<file path="src/rtl/pipeline_run_control.sv">
// Run/step/stop controller for the five-stage pipeline: turns debug commands into
// PC and pipeline-register halts, drains after a HALT instruction, and counts active cycles.
module pipeline_run_control #(
  parameter int DRAIN_CYCLES = 4
) (
  input  logic        i_clk,
  input  logic        i_reset,
  input  logic        i_cmd_valid,
  input  logic [1:0]  i_cmd,
  output logic        o_cmd_ready,
  input  logic        i_halt_instr,
  output logic        o_pc_halt,
  output logic        o_pipe_halt,
  output logic        o_done,
  output logic [31:0] o_cycle_count,
  output logic [2:0]  o_state
);

  typedef enum logic [2:0] {
    S_IDLE  = 3'd0,
    S_RUN   = 3'd1,
    S_STEP  = 3'd2,
    S_DRAIN = 3'd3,
    S_DONE  = 3'd4
  } state_t;

  localparam logic [1:0] CMD_RUN   = 2'b00;
  localparam logic [1:0] CMD_STEP  = 2'b01;
  localparam logic [1:0] CMD_STOP  = 2'b10;
  localparam logic [1:0] CMD_CLEAR = 2'b11;
  localparam logic [3:0] DRAIN_LOAD = 4'(DRAIN_CYCLES - 1);

  state_t      state_q, state_d;
  logic [3:0]  drain_q, drain_d;
  logic [31:0] count_q, count_d;
  logic        cmd_acc;
  logic        clear;

  // Handshake: a command transfers when i_cmd_valid && o_cmd_ready on a rising edge;
  // o_cmd_ready depends only on registered state, never on i_cmd_valid.
  assign o_cmd_ready   = (state_q == S_IDLE) || (state_q == S_RUN) || (state_q == S_DONE);
  assign o_pc_halt     = !((state_q == S_RUN) || (state_q == S_STEP));
  assign o_pipe_halt   = !((state_q == S_RUN) || (state_q == S_STEP) || (state_q == S_DRAIN));
  assign o_done        = (state_q == S_DONE);
  assign o_cycle_count = count_q;
  assign o_state       = state_q;
  assign cmd_acc       = i_cmd_valid && o_cmd_ready;

  always_comb begin
    state_d = state_q;
    drain_d = drain_q;
    clear   = 1'b0;
    case (state_q)
      S_IDLE: begin
        if (cmd_acc) begin
          case (i_cmd)
            CMD_RUN:   state_d = S_RUN;
            CMD_STEP:  state_d = S_STEP;
            CMD_CLEAR: clear   = 1'b1;
            default:   ;
          endcase
        end
      end
      S_RUN: begin
        // A HALT decoded in the same cycle as STOP still drains.
        if (i_halt_instr) begin
          state_d = S_DRAIN;
          drain_d = DRAIN_LOAD;
        end else if (cmd_acc && (i_cmd == CMD_STOP)) begin
          state_d = S_IDLE;
        end
      end
      S_STEP: begin
        if (i_halt_instr) begin
          state_d = S_DRAIN;
          drain_d = DRAIN_LOAD;
        end else begin
          state_d = S_IDLE;
        end
      end
      S_DRAIN: begin
        if (drain_q == 4'd0) state_d = S_DONE;
        else                 drain_d = drain_q - 4'd1;
      end
      S_DONE: begin
        if (cmd_acc && (i_cmd == CMD_CLEAR)) begin
          state_d = S_IDLE;
          clear   = 1'b1;
        end
      end
      default: begin
        state_d = S_IDLE;
        drain_d = 4'd0;
      end
    endcase
  end

  always_comb begin
    count_d = count_q;
    if (clear)                                count_d = 32'd0;
    else if (!o_pipe_halt && (count_q != '1)) count_d = count_q + 32'd1;
  end

  always_ff @(posedge i_clk or posedge i_reset) begin
    if (i_reset) begin
      state_q <= S_IDLE;
      drain_q <= 4'd0;
      count_q <= 32'd0;
    end else begin
      state_q <= state_d;
      drain_q <= drain_d;
      count_q <= count_d;
    end
  end

endmodule
</file>
<file path="config.mk">
export PLATFORM = ihp-sg13g2
export DESIGN_NAME = pipeline_run_control
export DESIGN_NICKNAME = d
export VERILOG_FILES = /design/src/rtl/pipeline_run_control.sv
export SDC_FILE = /design/constraint.sdc
export NUM_CORES = 1
export LEC_CHECK = 0
export BUFFER_PORTS_ARGS = -buffer_cell sg13g2_buf_1
export CAP_MARGIN = 20
export CORE_MARGIN = 24
export CORE_UTILIZATION = 57
export DETAILED_ROUTE_END_ITERATION = 8
export PLACE_DENSITY = 0.82
export SYNTH_ARGS = -nofsm -noshare
export SYNTH_HDL_FRONTEND = slang
export SYNTH_SLANG_ARGS = --single-unit
</file>
<file path="constraint.sdc">
create_clock -name i_clk -period 1.8 [get_ports i_clk]
set_clock_uncertainty 0.1 [all_clocks]
set_input_delay 0.09 -clock i_clk [delete_from_list [all_inputs] [get_ports i_clk]]
set_output_delay 0.09 -clock i_clk [all_outputs]
set_load 0.01 [all_outputs]
</file>
==> reports/qor.yml, run 1 <==
global_route:
  grt_pass1_wl_um: 13300
  grt_pass1_vias: 2240
  track_usage_pct: 6.36
  antenna_found_initial: 0
  grt_max_degree: 9
  grt.overflow.total: 0
clock_network:
  clk_pin_slew_worst_paths_ns: 0.04
  clockBufferDepth: 2
  cts_tree: "built"
  cts.htree.levels: 3
  cts_resized: 0
  ctsHoldBuffers: 1
  root_buffer: "buf_4"
  postCtsSetupBuffers: 0
  cts_buffers: 9
  clkLatencyLatePin_ns: 0.22
  cts.sinks: 39
yosys:
  synth_cell_types: 35
  syn_avg_cell_area_um2: 15.5
  ys_dominant_reg_cell: "dfrbpq_1"
  synthCells: 284
  synth_fp_nets: 290
  yosysSeqAreaShare_pct: 43.3
  ys_ff_latch: 39
  ys_warn_count: 1
  netlist_area_mm2: 0.00441
power:
  peakVddDrop_uv: 4240
  power_density_mw_per_mm2: 577
  p_seq_share_pct: 56.3
  internal-power_w: 0.00198
  pwr-share-comb_pct: 30.6
  leakagePower_nw: 167
  switching_share_pct: 30.0
  power.share.clock_pct: 13.1
  p_sw_w: 0.000850
floorplan:
  fp.dieW_um: 136
  pin_count: 45
  dieHeight_um: 136
  core_area_mm2: 0.00730
  dieArea_mm2: 0.0185
  rows: 22
  taps: 0
  initial_core_util_pct: 60.4
place:
  place_congestion: 0.483
  post-place-ws_ns: 0.200
  portBuffers: 44
  dp_hpwl_um: 6600
routing:
  avgViaCountPerCell: 6.40
  drc: 0
  routed_wl_um: 8350
  vias: 2227
  dr.pass1.iters: 4
  drt-metal2-wl_um: 4220
  drtIter0Drc: 176
  ant_nets: 0
  wl_metal3_um: 3840
  wl_per_cell_um: 24.0
  wl_metal4_um: 294
sta:
  finalHoldViolCount: 0
  setup_viol: 0
  rsz0062_at_grt: "no"
  slew_violations: 0
  max_freq_ghz: 0.604
  post-route-period-util_pct: 91.9
  tns_ns: 0
  slew_headroom_pct: 87.2
  whs_ns: 0.0768
  tightest_slew_ns: 0.322
  drv_fanout: 0
  min_period_ns: 1.65
  worst_slack_ns: 0.146
final_layout:
  nets: 355
  fillers: 386
  final_util_pct: 67.2
  final_cell_mix: "buf_1, dfrbpq_1, nor2_1"
  final_common_cell: "buf_1"
  drive_gt1_share_pct: 5.46
  area_delta_synth_final_pct: 11.2
  num_antenna_cells: 0
setup_path:
  cpPeakStageDelay_ns: 0.29
  cpLargestDelayFamily: "simple AND/OR/NAND/NOR gates"
  critPathSlowestCell: "nor3_1"
  worst_setup_path_start_kind: "register"
  critPathKind: "register to register"
  crit_chain: "and4_1 > nand4_1 > buf_1 > nor3_1 > nand4_1 > mux2_1"
  required_ns: 1.81
  arrival_ns: 1.66
  cp-end-kind: "register"
  crit_buf_inv: 1
  path_common_cell: "nand4_1"
  crit_fanout: 8
hold_path:
  min_path_type: "input port to register"
flow_run:
  maxCapViolations: 0
outcome:
  outcome: "completed"
-- synth_stat cells, types with 2 or more instances --
| cell type | count | area [µm²] |
|---|---|---|
| nor3_1 | 14 | 127 |
| buf_2 | 3 | 27.2 |
| nand3b_1 | 3 | 38.1 |
| and4_1 | 4 | 58.1 |
| nor4_1 | 8 | 87.1 |
| a221oi_1 | 5 | 72.6 |
| o21ai_1 | 17 | 154 |
| inv_1 | 15 | 81.6 |
| nor4_2 | 2 | 43.5 |
| a21oi_1 | 22 | 200 |
| nor2_1 | 26 | 189 |
| and2_1 | 17 | 154 |
| or2_1 | 2 | 18.1 |
| buf_8 | 2 | 47.2 |
| nor2b_1 | 2 | 18.1 |
| or3_2 | 2 | 29.0 |
| nand3_1 | 14 | 127 |
| nand4_1 | 14 | 152 |
| nand2b_1 | 5 | 45.4 |
| or3_1 | 6 | 76.2 |
| and3_1 | 5 | 63.5 |
| a21o_1 | 9 | 114 |
| dfrbpq_1 | 39 | 1910 |
| nand2_1 | 14 | 102 |
| buf_1 | 10 | 72.6 |
| mux2_1 | 15 | 272 |
-- state kept, by name, summed over array words and instances, names as in the netlist --
signal         cells
drain_q            4
o_cycle_count     32
o_state            3
-- worst paths after layout --
kind / start / endpoint / slack [ns] / depth (start not counted)
worst min register to register: drain_q[3] / drain_q[3] / 0.20 / 1
min in group asynchronous: i_reset / o_cycle_count[13] / 0.38 / 3
max in group asynchronous: i_reset / o_cycle_count[31] / 0.70 / 5
worst min-delay path: i_cmd_valid / o_state[1] / 0.08 / 5
worst max-delay path: o_cycle_count[0] / o_cycle_count[10] / 0.15 / 6
worst max register to register: o_cycle_count[0] / o_cycle_count[10] / 0.15 / 6
-- worst reg2reg max path, delay by kind of cell (launching register included) --
| family | cells | stage delay (ns) |
|---|---|---|
| simple gates | 4 | 0.90 |
| flops | 1 | 0.21 |
| buf+inv | 1 | 0.18 |
| mux | 1 | 0.16 |
-- stage by stage --
stage,cells,cell area (µm²),power (W)
floorplan,284,4410,0.00217
global placement,337,4750,0.00246
detailed placement,337,4750,0.00249
CTS,348,4910,0.00286
global route,348,4910,0.00303
finish,348,4910,0.00283
-- cell type report --
| cell class | instances | area [µm²] | area share [%] |
|---|---|---|---|
| clock buffer | 9 | 131 | 2.66 |
| multi-input combinational | 214 | 2260 | 46.0 |
| timing repair buffer | 70 | 519 | 10.6 |
| inverter | 15 | 81.6 | 1.66 |
| sequential | 39 | 1910 | 38.9 |
| clock inverter | 1 | 5.44 | 0.111 |
-- cells by family after synthesis --
kind of cell           count (synthesis)  synth area share (%)
AND/OR/NAND/NOR                      141                  31.1
multiplexers                          16                  6.62
flip-flops                            39                  43.3
XOR/XNOR                               2                 0.658
AO/OA/AOI/OAI                         55                  12.8
buffers and inverters                 31                  5.51
-- routing by layer --
layer	track usage [%]	share of wire (%)
Metal2	15.6	50
Metal3	10.4	46
Metal4	0.101	3.5
Metal5	0	0
-- power groups by stage --
stage	combinational [W]	sequential [W]	clock [W]
finish	0.000865	0.00159	0.000370
CTS	0.000883	0.00160	0.000383
global route	0.000989	0.00162	0.000416
detailed placement	0.000878	0.00161	0
global placement	0.000864	0.00160	0
floorplan	0.000559	0.00161	0
Power figures use the tool's default switching activity.
==> inputs of run 2 (changes only) <==
Settings changed: CTS_CLUSTER_DIAMETER set to 150, MAX_ROUTING_LAYER set to Metal4, PLACE_DENSITY 0.82 to not set, PLACE_DENSITY_LB_ADDON set to 0.08.
==> reports/qor.yml, run 2 (same netlist as run 1, synthesis figures left out) <==
setup_path:
  critPathKind: "register to register"
  cp-end-kind: "register"
  r2r_start: "o_cycle_count[0]"
  worst_setup_path_start_kind: "register"
  required_ns: 1.82  # about the same
  arrival_ns: 1.65  # about the same
  setup.worst_path.start: "o_cycle_count[0]"
  crit_fanout: 8  # unchanged
sta:
  slew_violations: 0  # unchanged
  rsz0062_at_grt: "no"
  setup_viol: 0  # unchanged
  finalHoldViolCount: 0  # unchanged
  max_freq_ghz: 0.612  # +1.2%
  tightest_slew_ns: 0.341  # +0.0191 ns
  drv_fanout: 0  # unchanged
  min_period_ns: 1.63  # -0.0196 ns
  slew_headroom_pct: 86.4  # -0.76 points
  post-route-period-util_pct: 90.8  # -1.1 points
  tns_ns: 0  # unchanged
routing:
  ant_nets: 0  # unchanged
  avgViaCountPerCell: 6.62  # +3.4%
  vias: 2297  # +3.1%
  dr.pass1.iters: 4  # unchanged
  drt-metal2-wl_um: 4280  # +1.5%
  routed_wl_um: 8680  # +4.0%
  wl_metal3_um: 4170  # +8.6%
  wl_per_cell_um: 25.0  # +4.3%
  wl_metal4_um: 227  # -23%
  drc: 0  # unchanged
  drtIter0Drc: 168  # -4.5%
global_route:
  grt_pass1_vias: 2350  # +4.9%
  grt.overflow.total: 0  # unchanged
  track_usage_pct: 9.38  # +3.0 points
  grt_pass1_wl_um: 14100  # +5.5%
  grt_max_degree: 9  # unchanged
  antenna_found_initial: 0  # unchanged
power:
  pwr-share-comb_pct: 30.9  # +0.3 points
  internal-power_w: 0.00198  # -0.13%
  power_density_mw_per_mm2: 581  # +0.79%
  p_seq_share_pct: 55.9  # -0.4 points
  p_sw_w: 0.000868  # +2.2%
  leakagePower_nw: 168  # +0.60%
  peakVddDrop_uv: 3890  # -8.2%
  switching_share_pct: 30.5  # +0.48 points
  power.share.clock_pct: 13.2  # about the same
clock_network:
  clkLatencyLatePin_ns: 0.23  # about the same
  cts_resized: 0  # unchanged
  cts.sinks: 39  # unchanged
  cts_tree: "built"
  clockBufferDepth: 2  # unchanged
  root_buffer: "buf_4"
  ctsHoldBuffers: 0  # -1
  postCtsSetupBuffers: 0  # unchanged
  clk_pin_slew_worst_paths_ns: 0.04  # about the same
  cts.htree.levels: 3  # unchanged
  cts_buffers: 9  # unchanged
floorplan:
  fp.dieW_um: 136  # unchanged
  core_area_mm2: 0.00730  # unchanged
  dieArea_mm2: 0.0185  # unchanged
  taps: 0  # unchanged
  rows: 22  # unchanged
  pin_count: 45  # unchanged
  initial_core_util_pct: 60.4  # unchanged
  dieHeight_um: 136  # unchanged
final_layout:
  largest_reg_flops: 32  # unchanged
  nets: 354  # -0.28%
  fin_area_mm2: 0.00490  # -0.22%
  final_common_cell: "buf_1"
  final_cell_mix: "buf_1, dfrbpq_1, nor2_1"
  finalNonFillerCells: 347  # -0.29%
  num_antenna_cells: 0  # unchanged
  area_delta_synth_final_pct: 10.9
  drive_gt1_share_pct: 6.34  # +0.88 points
  fillers: 380  # -1.6%
outcome:
  outcome: "completed"
place:
  place_inst: 337  # unchanged
  dp_hpwl_um: 6800  # +3.0%
  place_area_mm2: 0.00476  # +0.11%
  place_congestion: 0.606  # +25%
  portBuffers: 44  # unchanged
flow_run:
  maxCapViolations: 0  # unchanged
hold_path:
  hold_start: "i_cmd[0]"
  min_path_type: "input port to register"
-- run 2: stage by stage --
stage                     hold WS, ns  setup WS (ns)  utilization [%]  total power (W)
after floorplan                 0.164          0.279                -          0.00217
after global placement          0.180          0.229             65.2          0.00247
after detailed placement        0.180          0.200             65.2          0.00248
after CTS                      0.0546          0.186             67.0          0.00287
after global routing           0.0966         0.0383             67.0          0.00304
final                          0.0606          0.165             67.0          0.00285
-- run 2: cell type report --
cell class | count | area, µm² | share of cell area, %
clock buffer | 9 | 131 | 2.67
multi-input combinational | 214 | 2260 | 46.1
inverter | 15 | 81.6 | 1.67
clock inverter | 1 | 5.44 | 0.111
sequential | 39 | 1910 | 39.0
timing repair buffer | 69 | 508 | 10.4
-- run 2: worst paths after layout --
path / end / slack [ns] / cells past startpoint
max: o_cycle_count[17] / 0.17 / 6
min: o_state[1] / 0.06 / 5
min reg2reg: drain_q[3] / 0.19 / 1
max in group asynchronous: o_cycle_count[6] / 1.07 / 4
max reg2reg: o_cycle_count[17] / 0.17 / 6
min in group asynchronous: o_cycle_count[19] / 0.11 / 2
-- run 2: critical path, cell delays in order (launching register included) --
cell      delay [ns]
dfrbpq_1        0.23
and4_1          0.25
nand4_1         0.15
buf_1           0.18
or4_2           0.30
nor3_1          0.13
mux2_1          0.18
-- run 2: power groups by stage --
stage	clock [W]	combinational [W]	sequential [W]
CTS	0.000386	0.000890	0.00159
global placement	0	0.000873	0.00160
detailed placement	0	0.000878	0.00161
floorplan	0	0.000559	0.00161
global route	0.000421	0.00101	0.00161
finish	0.000375	0.000879	0.00159
-- run 2: routing by layer --
layer | part of all wire (%) | up-vias | GRT usage [%]
Metal5 | 0 | - | -
Metal3 | 48 | 54 | 11.4
Metal4 | 2.6 | 0 | 0.228
Metal1 | - | 1178 | -
Metal2 | 49 | 1065 | 16.0
